==> config.mk <==
export PLATFORM = ihp-sg13g2
export DESIGN_NAME = keypad_scanner
export DESIGN_NICKNAME = d
export VERILOG_FILES = /design/src/rtl/keypad_pkg.sv /design/src/rtl/keypad_scanner_row_sync.sv /design/src/rtl/keypad_scanner.sv
export SDC_FILE = /design/constraint.sdc
export NUM_CORES = 1
export LEC_CHECK = 0
export BUFFER_PORTS_ARGS = -buffer_cell sg13g2_buf_2
export CORE_UTILIZATION = 52
export DETAILED_ROUTE_END_ITERATION = 6
export GPL_TIMING_DRIVEN = 0
export PLACE_DENSITY = 0.77
export SYNTH_ARGS = -nofsm -noshare
export SYNTH_HDL_FRONTEND = slang
export SYNTH_SLANG_ARGS = --single-unit
export TNS_END_PERCENT = 30
==> constraint.sdc <==
create_clock -name clock -period 1.33 [get_ports clock]
set_input_delay 0.0665 -clock clock [delete_from_list [all_inputs] [get_ports clock]]
set_output_delay 0.0665 -clock clock [all_outputs]
set_load 0.01 [all_outputs]
==> src/rtl/keypad_pkg.sv <==
// rtl/keypad_pkg.sv - shared states and helpers for the keypad scanner
package keypad_pkg;

    typedef logic [2:0] state_t;

    localparam state_t ST_IDLE     = 3'd0;
    localparam state_t ST_SCAN     = 3'd1;
    localparam state_t ST_DEBOUNCE = 3'd2;
    localparam state_t ST_REPORT   = 3'd3;
    localparam state_t ST_RELEASE  = 3'd4;

    // Minimum width (at least 1) able to hold values 0..n-1.
    function automatic int clog2w(input int n);
        int w;
        w = 1;
        while ((1 << w) < n) w = w + 1;
        return w;
    endfunction

    // Row vectors are at most 8 wide, so callers zero-pad into 8 bits.
    function automatic logic [3:0] popcount8(input logic [7:0] v);
        logic [3:0] n;
        n = '0;
        for (int i = 0; i < 8; i++) n = n + {3'b000, v[i]};
        return n;
    endfunction

endpackage

==> src/rtl/keypad_scanner_row_sync.sv <==
// rtl/keypad_scanner_row_sync.sv - two-flop synchroniser for the row sense lines
module row_sync
    import keypad_pkg::*;
#(
    parameter int W = 4
) (
    input  logic         clock,
    input  logic         reset,
    input  logic [W-1:0] d,
    output logic [W-1:0] q
);

    logic [W-1:0] meta;

    always_ff @(posedge clock or posedge reset) begin
        if (reset) begin
            meta <= '0;
            q    <= '0;
        end else begin
            meta <= d;
            q    <= meta;
        end
    end

endmodule

==> src/rtl/keypad_scanner.sv <==
// rtl/keypad_scanner.sv - matrix keypad scanner with debounce and multi-key rejection
module keypad_scanner
    import keypad_pkg::*;
#(
    parameter int ROWS     = 4,
    parameter int COLS     = 4,
    parameter int SCAN_DIV = 16,
    parameter int DEBOUNCE = 3,
    parameter int CODE_W   = clog2w(ROWS * COLS)
) (
    input  logic              clock,
    input  logic              reset,
    input  logic [ROWS-1:0]   row_in,
    output logic [COLS-1:0]   col_out,
    output logic [CODE_W-1:0] code,
    output logic              valid,
    input  logic              ready,
    output logic              multi_err,
    output logic              busy
);

    localparam int DW = clog2w(SCAN_DIV);
    localparam int MW = clog2w(DEBOUNCE + 1);
    localparam int CW = clog2w(COLS);
    localparam int RW = clog2w(ROWS);

    logic [ROWS-1:0]   row_s;
    logic [ROWS-1:0]   row_lat;
    state_t            state;
    logic [DW-1:0]     dwell;
    logic [MW-1:0]     match;
    logic [CW-1:0]     col_idx;
    logic [RW-1:0]     row_idx;
    logic [RW-1:0]     row_hit;
    logic [RW-1:0]     row_sel;
    logic [7:0]        row_pad;
    logic [3:0]        row_cnt;
    logic [CODE_W-1:0] key_code;
    logic              sample;

    row_sync #(.W(ROWS)) u_row_sync (
        .clock (clock),
        .reset (reset),
        .d     (row_in),
        .q     (row_s)
    );

    always_comb begin
        row_pad = '0;
        row_pad[ROWS-1:0] = row_s;
        row_cnt = popcount8(row_pad);
        row_hit = '0;
        for (int i = 0; i < ROWS; i++)
            if (row_s[i]) row_hit = RW'(i);
    end

    // With DEBOUNCE==1 the code is formed straight from the scan hit.
    assign row_sel  = (state == ST_SCAN) ? row_hit : row_idx;
    assign key_code = CODE_W'(row_sel) * CODE_W'(COLS) + CODE_W'(col_idx);
    assign sample   = (dwell == DW'(SCAN_DIV - 1));
    assign busy     = (state != ST_IDLE);

    always_comb begin
        col_out = '1;
        if (state == ST_SCAN || state == ST_DEBOUNCE)
            col_out = COLS'(1) << col_idx;
    end

    always_ff @(posedge clock or posedge reset) begin
        if (reset) begin
            state     <= ST_IDLE;
            dwell     <= '0;
            match     <= '0;
            col_idx   <= '0;
            row_idx   <= '0;
            row_lat   <= '0;
            code      <= '0;
            valid     <= 1'b0;
            multi_err <= 1'b0;
        end else begin
            multi_err <= 1'b0;
            if (state == ST_SCAN || state == ST_DEBOUNCE || state == ST_RELEASE)
                dwell <= sample ? '0 : dwell + DW'(1);
            case (state)
                ST_IDLE: begin
                    if (row_s != '0) begin
                        state   <= ST_SCAN;
                        col_idx <= '0;
                        dwell   <= '0;
                        match   <= '0;
                    end
                end
                ST_SCAN: begin
                    if (sample) begin
                        if (row_cnt == 4'd0) begin
                            if (col_idx == CW'(COLS - 1)) state <= ST_IDLE;
                            else col_idx <= col_idx + CW'(1);
                        end else if (row_cnt == 4'd1) begin
                            row_idx <= row_hit;
                            row_lat <= row_s;
                            match   <= MW'(1);
                            if (DEBOUNCE == 1) begin
                                code  <= key_code;
                                valid <= 1'b1;
                                state <= ST_REPORT;
                            end else begin
                                state <= ST_DEBOUNCE;
                            end
                        end else begin
                            multi_err <= 1'b1;
                            match     <= '0;
                            state     <= ST_RELEASE;
                        end
                    end
                end
                ST_DEBOUNCE: begin
                    if (sample) begin
                        if (row_s == row_lat) begin
                            if (match == MW'(DEBOUNCE - 1)) begin
                                code  <= key_code;
                                valid <= 1'b1;
                                state <= ST_REPORT;
                            end else begin
                                match <= match + MW'(1);
                            end
                        end else if (row_s == '0) begin
                            state <= ST_IDLE;
                        end else begin
                            multi_err <= 1'b1;
                            match     <= '0;
                            state     <= ST_RELEASE;
                        end
                    end
                end
                ST_REPORT: begin
                    // Matrix is not scanned here, so a second key cannot slip in.
                    if (ready) begin
                        valid <= 1'b0;
                        dwell <= '0;
                        match <= '0;
                        state <= ST_RELEASE;
                    end
                end
                ST_RELEASE: begin
                    if (sample) begin
                        if (row_s != '0) begin
                            match <= '0;
                        end else if (match == MW'(DEBOUNCE - 1)) begin
                            match <= '0;
                            state <= ST_IDLE;
                        end else begin
                            match <= match + MW'(1);
                        end
                    end
                end
                default: state <= ST_IDLE;
            endcase
        end
    end

endmodule

==> metrics, run 1 <==
Setup violations, final=0; area leader, netlist=dfrbpq_1; Clock Path Buffers=2; Setup CP Type=reg -> reg; Arr. time, crit path=1430 ps; Mean Syn Cell Area=18.22 sq um; pwr dens=812.9 nW/um^2; TAP cells=0; final WL=4.823 mm; skew final=4.504 ps; Synth cell types=27; Largest stage delay, worst path=200 ps; setup ws final=8.275 ps; # diodes=0; chip height=109.9 microns; Final Cell Area=3480 sq um; DR vias=1330; worst skew pair latency=220 ps; drt pass-1 iters=4; total I/O pin count=18; I/O Buffers=17; Worst Path Buf+Inv=2; crit share post-route=0.9938; CP Data Required Time=1430 ps; Max Fclk=0.7566 GHz; clk root buf=buf_4; pins over their fanout limit=0; # DRC=0; top area cells in the synthesized netlist=dfrbpq_1, mux2_1, o21ai_1, nor2_1, nand2_1; peak supply drop=0.01766 V; first-pass GRT wire length=7.740 mm; share of cells above drive strength 1=0.2407; Final Net Count=224; Global Route Usage Sum=0.05841; Pins Over Slew Limit=0; GP Congestion=0.4906; Fin. Hold Viols=0; Metal4 routed WL=231 microns; flip-flop and latch count after synthesis=31; FP Rows=19; Yosys top cell area share=0.5209; Detail Route Antenna Nets=0; net count after synthesis=167; vias in the first global route=1315; TritonCTS buffer count=9; worst-path fanout max=6; Crit. End Element=flop; Remaining Overflow, GRT=0; Syn Inst Count=160; H-tree Lvls=3; CP Cell Sequence=buf_1 > nor4_2 > buf_2 > and2_1 > o21ai_1 > nor4_2 > o21ai_1 > mux2_1; synthesized area=2916 sq um; WL Metal2=2.485 mm; Vias per Instance=6.157; Slew @ Worst Pin=227.8 ps; Worst Hold Class=in -> reg; die area=12070 sq um; Startpoint Class=flop; most frequent cells in the layout=buf_2, dfrbpq_1, buf_1; ys flop type=dfrbpq_1; slowest CP cell=dfrbpq_2; Final min period=1322 ps; Wirelength per Cell=22.33 microns; Crit path max-delay family=simple AND/OR/NAND/NOR gates; dpl hpwl=3.357 mm; sequential area share after synthesis=0.5209; area delta synth->final=19.35%; CTS sink cnt=31; Initial DRC Count=111; initial core utilization=0.5457; DP Area=3121 sq um; worst rel slew slack=0.9092; TritonCTS clock tree=built; fillers=239; DR WL Metal3=2.106 mm; antenna violations before repair=0; Leakage=0.1430 uW; yosys warns=1; core area=5343 sq um; outcome=complete, no violations; Die Span X=109.9 microns; Worst-path clk slew=40 ps; post-place setup slack=-39.00 ps; largest net degree at the start of global routing=9; max-cap violations=0
## cell families (layout without fill, tap and decap cells)
group                  Yosys count  count (layout)  synth area share
buffers and inverters           17              73           0.05538
XOR/XNOR                         9               9           0.04480
multiplexers                    15              15           0.09397
flip-flops                      31              31            0.5209
AO/OA/AOI/OAI                   27              27           0.09022
AND/OR/NAND/NOR                 61              61            0.1948
## routing by layer
metal / part of all wire / up-vias / track usage
Metal1: - / 682 / -
Metal3: 0.44 / 51 / 0.08728
Metal5: 0 / - / 0
Metal2: 0.52 / 597 / 0.1543
Metal4: 0.048 / 0 / 0.001199
## state kept, by name, summed over array words and instances (netlist names)
| register | flops |
|---|---|
| multi_err | 1 |
| col_idx | 2 |
| u_row_sync.q | 4 |
| dwell | 4 |
| u_row_sync.meta | 4 |
| state | 3 |
| row_idx | 2 |
| row_lat | 4 |
| valid | 1 |
| code | 4 |
| match | 2 |
## worst paths after layout
path	slack, ps	from	endpoint	cells after the start
worst max-delay path	8	u_row_sync.q[0]$_DFF_PP0_	state[2]$_DFFE_PP0P_	8
worst min-delay path	100	ready	valid$_DFFE_PP0P_	4
worst max register to register	8	u_row_sync.q[0]$_DFF_PP0_	state[2]$_DFFE_PP0P_	8
worst min register to register	190	u_row_sync.meta[2]$_DFF_PP0_	u_row_sync.q[2]$_DFF_PP0_	0
max in group asynchronous	590	reset	u_row_sync.meta[3]$_DFF_PP0_	5
min in group asynchronous	210	reset	state[0]$_DFFE_PP0P_	3
## worst reg2reg max path, stage by stage, from the launching register on
cell and delay [ps]:
dfrbpq_2 200, buf_1 80, nor4_2 160, buf_2 150, and2_1 100, o21ai_1 70, nor4_2 160, o21ai_1 140
mux2_1 160
## Yosys cell counts (2+ instances only)
cell type / n
buf_2: 4
nand3_1: 5
a21oi_1: 7
nand4_1: 2
inv_1: 10
nor3_1: 6
and3_1: 2
dfrbpq_1: 31
nand2b_1: 2
or3_1: 2
nor2b_1: 4
nand2_1: 14
nor4_2: 3
nor2_1: 15
xnor2_1: 2
and2_1: 3
xor2_1: 7
mux2_1: 14
buf_8: 3
o21ai_1: 15
a21o_1: 3
## cell type report
cell class                      count  area [sq um]  share of cell area
Timing Repair Buffer               47         428.2              0.1230
Clock inverter                      1         5.443            0.001564
Multi-Input combinational cell    112          1246              0.3582
Sequential cell                    31          1526              0.4385
Clock buffer                        9         130.6             0.03754
Buffer                              6         88.91             0.02555
Inverter                           10         54.43             0.01564
## report_power, final
group	switching (uW)	total, uW	internal, uW
registers	67.0	1490	1420
logic	475	882	407
clock network	211	460	249
## metrics by stage
step                hold slack [ps]  utilization  instances  total power [uW]  setup TNS [ps]
finish                        96.46       0.6513        216              2829               0
global route                  120.7       0.6513        216              2972          -280.2
CTS                           92.84       0.6278        202              2795               0
detailed placement            157.8       0.5840        184              2309          -167.1
global placement              157.1       0.5745        177              2266          -5.522
floorplan                     98.73            -        160              2091               0
## timing repair
item | CTS | global route
endpoints found under the hold margin | 4 | 0
setup buffers | 4 | 15
pin swaps | 2 | 7
setup endpoints to repair | 10 | 17
hold buffers | 4 | 0
gates resized for setup | 1 | 12
Note: power is estimated with default switching activity, not from simulation.
==> inputs of run 2 (changes only) <==
--- a/config.mk
+++ b/config.mk
@@ -6,10 +6,11 @@
 export NUM_CORES = 1
 export LEC_CHECK = 0
 export BUFFER_PORTS_ARGS = -buffer_cell sg13g2_buf_2
-export CORE_UTILIZATION = 52
+export CORE_UTILIZATION = 54
+export CTS_BUF_LIST = sg13g2_buf_4
 export DETAILED_ROUTE_END_ITERATION = 6
 export GPL_TIMING_DRIVEN = 0
-export PLACE_DENSITY = 0.77
+export PLACE_DENSITY = 0.79
 export SYNTH_ARGS = -nofsm -noshare
 export SYNTH_HDL_FRONTEND = slang
 export SYNTH_SLANG_ARGS = --single-unit
==> metrics, run 2 (synthesis gave the netlist of run 1 again) <==
worst skew pair latency=220 ps (about the same); pwr dens=823.8 nW/um^2 (+1.3%); Die Span X=108.5 microns (-1.3%); CP Cell Sequence=buf_8 > xor2_1 > nor4_2 > and3_1 > buf_8 > and3_1 > buf_8 > mux2_1; critical path depth in cells=8 (unchanged); Largest stage delay, worst path=180 ps (-20 ps); Leakage=0.1383 uW (-3.3%); Hold Path Cell Cnt=4 (unchanged); slowest CP cell=dfrbpq_1; Worst Path Buf+Inv=3 (+1); CP Data Required Time=1430 ps (about the same); Setup violations, final=0 (unchanged); # diodes=0 (unchanged); total I/O pin count=18 (unchanged); Flop pwr share=0.533 (+0.007); Initial DRC Count=109 (-1.8%); first-pass GRT wire length=7.819 mm (+1.0%); Worst Hold Class=in -> reg; Crit. End Element=flop; crit share post-route=0.9837 (-0.01003); core area=5240 sq um (-1.9%); drt pass-1 iters=4 (unchanged); Remaining Overflow, GRT=0 (unchanged); CP dominant cell by count=buf_8; antenna violations before repair=0 (unchanged); Vias per Instance=6.335 (+2.9%); RR Startpoint=u_row_sync.q[3]$_DFF_PP0_; Max Fclk=0.7643 GHz (+1.0%); unrepaired setup endpoints after global routing=yes; Fin. Hold Viols=0 (unchanged); Detail Route Antenna Nets=0 (unchanged); CTS sink cnt=31 (unchanged); pins over their fanout limit=0 (unchanged); final core occ=0.6496 (-0.001689); outcome=complete, no violations; clk root buf=buf_4; part of the power in the clock network=0.161 (-0.002); Gate power share=0.307 (-0.005); GP Congestion=0.4908 (about the same); die area=11770 sq um (-2.5%); Setup CP Type=reg -> reg; Startpoint Class=flop; largest net degree at the start of global routing=9 (unchanged); share of cells above drive strength 1=0.2379 (-0.002877); Sw Pwr=736.3 uW (-2.2%); hold wc startpoint=ready; vias in the first global route=1281 (-2.6%); Wirelength per Cell=22.99 microns (+3.0%); most frequent cells in the layout=dfrbpq_1, buf_2, o21ai_1; Internal=2068 uW (-0.37%); area delta synth->final=16.74%; dpl hpwl=3.581 mm (+6.7%); Pins Over Slew Limit=0 (unchanged); setup ws final=21.62 ps (+13.34 ps); crit path launch=u_row_sync.q[3]$_DFF_PP0_; post-place setup slack=-39.43 ps (-0.4297 ps); FP Rows=19 (unchanged); DR vias=1305 (-1.9%); initial core utilization=0.5564 (+0.01077); final WL=4.736 mm (-1.8%); Arr. time, crit path=1410 ps (-20 ps); chip height=108.5 microns (-1.3%); Slew @ Worst Pin=260.9 ps (+33.15 ps); peak supply drop=0.006501 V (-63%); # DRC=0 (unchanged); skew final=3.842 ps (-0.6612 ps); Global Route Usage Sum=0.06050 (+0.002089); TritonCTS buffer count=9 (unchanged); I/O Buffers=17 (unchanged); Crit path max-delay family=simple AND/OR/NAND/NOR gates; H-tree Lvls=3 (unchanged); worst rel slew slack=0.8959 (-0.01322); Final min period=1308 ps (-13.34 ps); sw frac=0.2626 (-0.003670); TritonCTS clock tree=built; Final Net Count=214 (-4.5%); TAP cells=0 (unchanged); max-cap violations=0 (unchanged); worst-path fanout max=7 (+1); final setup TNS=0 ps (unchanged); Worst-path clk slew=40 ps (about the same); Clock Path Buffers=2 (unchanged); commonest non-fill, non-tap cell in the layout=dfrbpq_1; reg2reg path depth=8 (unchanged)
[run 2: power by group through the flow]
stage | combinational (uW) | sequential [uW] | clock [uW]
final | 860 | 1490 | 451
after global routing | 950 | 1510 | 501
after CTS | 835 | 1490 | 458
after detailed placement | 810 | 1500 | 0
after global placement | 768 | 1490 | 0
after floorplan | 611 | 1480 | 0
[run 2: repair_timing]
action | CTS | global route
hold buffers | 4 | 0
endpoints found under the setup margin | 17 | 19
endpoints found under the hold margin | 4 | 0
pin swaps | 1 | 4
setup buffers | 1 | 7
gates resized for setup | 3 | 7
cloned | 0 | 0
[run 2: metal layers]
metal / GRT usage / vias up / routed length (microns)
Metal1: - / 662 / -
Metal5: 0 / - / 0
Metal2: 0.1622 / 590 / 2434
Metal4: 0.002439 / 0 / 226
Metal3: 0.08801 / 53 / 2075
[run 2: worst paths after layout]
kind                                                end  slack (ps)
max reg2reg                         code[1]$_DFFE_PP0P_          20
min                                   valid$_DFFE_PP0P_         120
min reg2reg                   u_row_sync.q[0]$_DFF_PP0_         190
max                                 code[1]$_DFFE_PP0P_          20
max in group asynchronous  u_row_sync.meta[1]$_DFF_PP0_         560
min in group asynchronous        row_lat[3]$_DFFE_PP0P_         240
[run 2: worst register-to-register path, stage by stage, from the launching register on]
cell and delay [ps]:
dfrbpq_1 180, buf_8 80, xor2_1 110, nor4_2 180, and3_1 170, buf_8 80, and3_1 140, buf_8 90
mux2_1 160
[run 2: area by class of cell]
type	count	area, sq um
multi-input combinational	112	1245
clock inverter	1	5.443
timing repair buffer	36	335.7
clock buffer	9	130.6
fill	247	1836
buffer	7	107.1
inverter	10	56.25
sequential	31	1524
[run 2: metrics by stage]
step | cells | hold slack, ps | cell area (sq um) | power (uW)
CTS | 199 | 113.3 | 3337 | 2782
floorplan | 160 | 98.73 | 2916 | 2091
global placement | 177 | 157.2 | 3070 | 2258
detailed placement | 184 | 158.0 | 3121 | 2307
global route | 206 | 139.3 | 3404 | 2957
finish | 206 | 119.0 | 3404 | 2804
==> inputs of run 3 (changes only) <==
--- a/config.mk
+++ b/config.mk
@@ -6,11 +6,13 @@
 export NUM_CORES = 1
 export LEC_CHECK = 0
 export BUFFER_PORTS_ARGS = -buffer_cell sg13g2_buf_2
-export CORE_UTILIZATION = 54
+export CELL_PAD_IN_SITES_DETAIL_PLACEMENT = 2
+export CELL_PAD_IN_SITES_GLOBAL_PLACEMENT = 2
+export CORE_UTILIZATION = 37
 export CTS_BUF_LIST = sg13g2_buf_4
 export DETAILED_ROUTE_END_ITERATION = 6
 export GPL_TIMING_DRIVEN = 0
-export PLACE_DENSITY = 0.79
+export PLACE_DENSITY_LB_ADDON = 0.1
 export SYNTH_ARGS = -nofsm -noshare
 export SYNTH_HDL_FRONTEND = slang
 export SYNTH_SLANG_ARGS = --single-unit
==> constraint.sdc (replaced) <==
create_clock -name clock -period 1.33 [get_ports clock]
set_input_delay 0.0665 -clock clock [delete_from_list [all_inputs] [get_ports clock]]
set_output_delay 0.0665 -clock clock [all_outputs]
set_load 0.05 [all_outputs]
==> metrics, run 3 (synthesis gave the netlist of run 1 again) <==
outcome=finished, violations left; violated checks=negative setup slack; Internal=2117 uW (+2.4%); # diodes=0 (unchanged); Crit. End Element=flop; Final min period=1352 ps (+44.03 ps); commonest non-fill, non-tap cell in the layout=buf_2; pins over their fanout limit=0 (unchanged); H-tree Lvls=3 (unchanged); Pins Over Slew Limit=0 (unchanged); CP Data Required Time=1430 ps (about the same); Remaining Overflow, GRT=0 (unchanged); TritonCTS clock tree=built; Leakage=0.2679 uW (+94%); dpl hpwl=4.213 mm (+18%); Arr. time, crit path=1450 ps (+40 ps); final setup TNS=-22.41 ps (-22.41 ps); CP Cell Sequence=buf_2 > buf_2 > nor2b_2 > nand2_1 > o21ai_1 > nor4_2 > o21ai_1 > mux2_1; Initial DRC Count=59 (-46%); area delta synth->final=23.34%; core area=7679 sq um (+47%); Gate power share=0.364 (+0.057); Max Fclk=0.7394 GHz (-3.3%); final WL=6.315 mm (+33%); Die Span X=123.8 microns (+14%); Flop pwr share=0.485 (-0.048); clk root buf=buf_4; Crit path max-delay family=simple AND/OR/NAND/NOR gates; I/O Buffers=17 (unchanged); share of cells above drive strength 1=0.2838 (+0.04592); CTS sink cnt=31 (unchanged); Clock Path Buffers=2 (unchanged); part of the power in the clock network=0.151 (-0.010); initial core utilization=0.3797 (-0.1767); peak supply drop=0.005011 V (-23%); max-cap violations=0 (unchanged); Power, Total=3080 uW (+9.8%); most frequent cells in the layout=buf_2, dfrbpq_1, buf_1; FP Rows=23 (+4); antenna violations before repair=0 (unchanged); worst rel slew slack=0.9021 (+0.006121); worst skew pair latency=220 ps (about the same); total I/O pin count=18 (unchanged); drt pass-1 iters=4 (unchanged); Final Net Count=230 (+7.5%); highest metal used=Metal5; Worst Path Buf+Inv=2 (-1); die area=15320 sq um (+30%); Slew @ Worst Pin=245.6 ps (-15.35 ps); WL Metal2=3.702 mm (+52%); DR WL Metal3=2.488 mm (+20%); Metal4 routed WL=99 microns (-56%); Fin. Hold Viols=0 (unchanged); Sw Pwr=963.1 uW (+31%); unrepaired setup endpoints after global routing=yes; Largest stage delay, worst path=210 ps (+30 ps); Vias per Instance=6.027 (-4.9%); RR Startpoint=state[2]$_DFFE_PP0P_; final core occ=0.4683 (-0.1812); Worst-path clk slew=40 ps (about the same); Setup CP Type=reg -> reg; Startpoint Class=flop; skew final=5.367 ps (+1.524 ps); sw frac=0.3127 (+0.05014); TritonCTS buffer count=9 (unchanged); Detail Route Antenna Nets=0 (unchanged); # DRC=0 (unchanged); Setup violations, final=1 (+1); hold wc startpoint=ready; Wirelength per Cell=28.45 microns (+24%); crit path launch=state[2]$_DFFE_PP0P_; first-pass GRT wire length=9.439 mm (+21%); crit share post-route=1.017 (+0.03311); setup ws final=-22.41 ps (-44.03 ps); chip height=123.8 microns (+14%); GP Congestion=0.4845 (-1.3%); pwr dens=856.5 nW/um^2 (+4.0%); worst-path fanout max=8 (+1); vias in the first global route=1388 (+8.4%); slowest CP cell=mux2_1; Global Route Usage Sum=0.05723 (-0.003269); largest net degree at the start of global routing=9 (unchanged); Worst Hold Class=in -> reg; DR vias=1338 (+2.5%); TAP cells=0 (unchanged)
-- run 3: cell count changes in the layout (fill, tap and decap cells not counted), sizes merged --
| cell | delta |
|---|---|
| buf | +16 |
-- run 3: tightest hold or removal path, delay by kind of cell --
family	cells	cell delay [ps]
compound gates	1	50
buf+inv	2	100
simple gates	1	60
-- run 3: routing by layer --
layer / vias to the layer above / track usage
Metal1: 697 / -
Metal2: 620 / 0.1531
Metal3: 19 / 0.08486
Metal4: 2 / 0
Metal5: - / 0
-- run 3: area by class of cell --
class,count,area (sq um)
plain buffers,6,88.91
clock buffers,9,130.6
inverters,10,59.88
flip-flops and latches,31,1528
clock inverters,1,5.443
multi-input cells,112,1286
repair buffers,53,497.1
fillers,505,4082
-- run 3: power by group through the flow --
stage	sequential, uW	combinational (uW)	clock [uW]
after global routing	1500	1220	520
after detailed placement	1500	994	0
after CTS	1490	1040	481
final	1490	1120	465
after global placement	1490	944	0
after floorplan	1480	747	0
-- run 3: through the flow --
step	hold slack, ps	setup WS, ps	std cells	cell area (sq um)
after CTS	103.1	-10.65	208	3413
after detailed placement	158.3	-99.39	184	3121
after floorplan	98.73	79.56	160	2916
after global routing	123.6	-102.8	222	3596
final	111.5	-22.41	222	3596
after global placement	158.1	-50.12	177	3070
-- run 3: timing repair --
item	CTS	global route
resized for setup	12	16
hold buffers	4	0
pin swaps	5	11
setup buffers	11	14
endpoints found under the setup margin	18	22
hold endpoints to repair	4	0
-- run 3: final timing paths --
| path | end | slack [ps] | cells past startpoint |
|---|---|---|---|
| min | valid$_DFFE_PP0P_ | 110 | 4 |
| max in group asynchronous | u_row_sync.q[1]$_DFF_PP0_ | 630 | 4 |
| min in group asynchronous | state[2]$_DFFE_PP0P_ | 130 | 2 |
| max | state[2]$_DFFE_PP0P_ | -20 | 8 |
| min reg2reg | u_row_sync.q[2]$_DFF_PP0_ | 200 | 0 |
| max reg2reg | state[2]$_DFFE_PP0P_ | -20 | 8 |
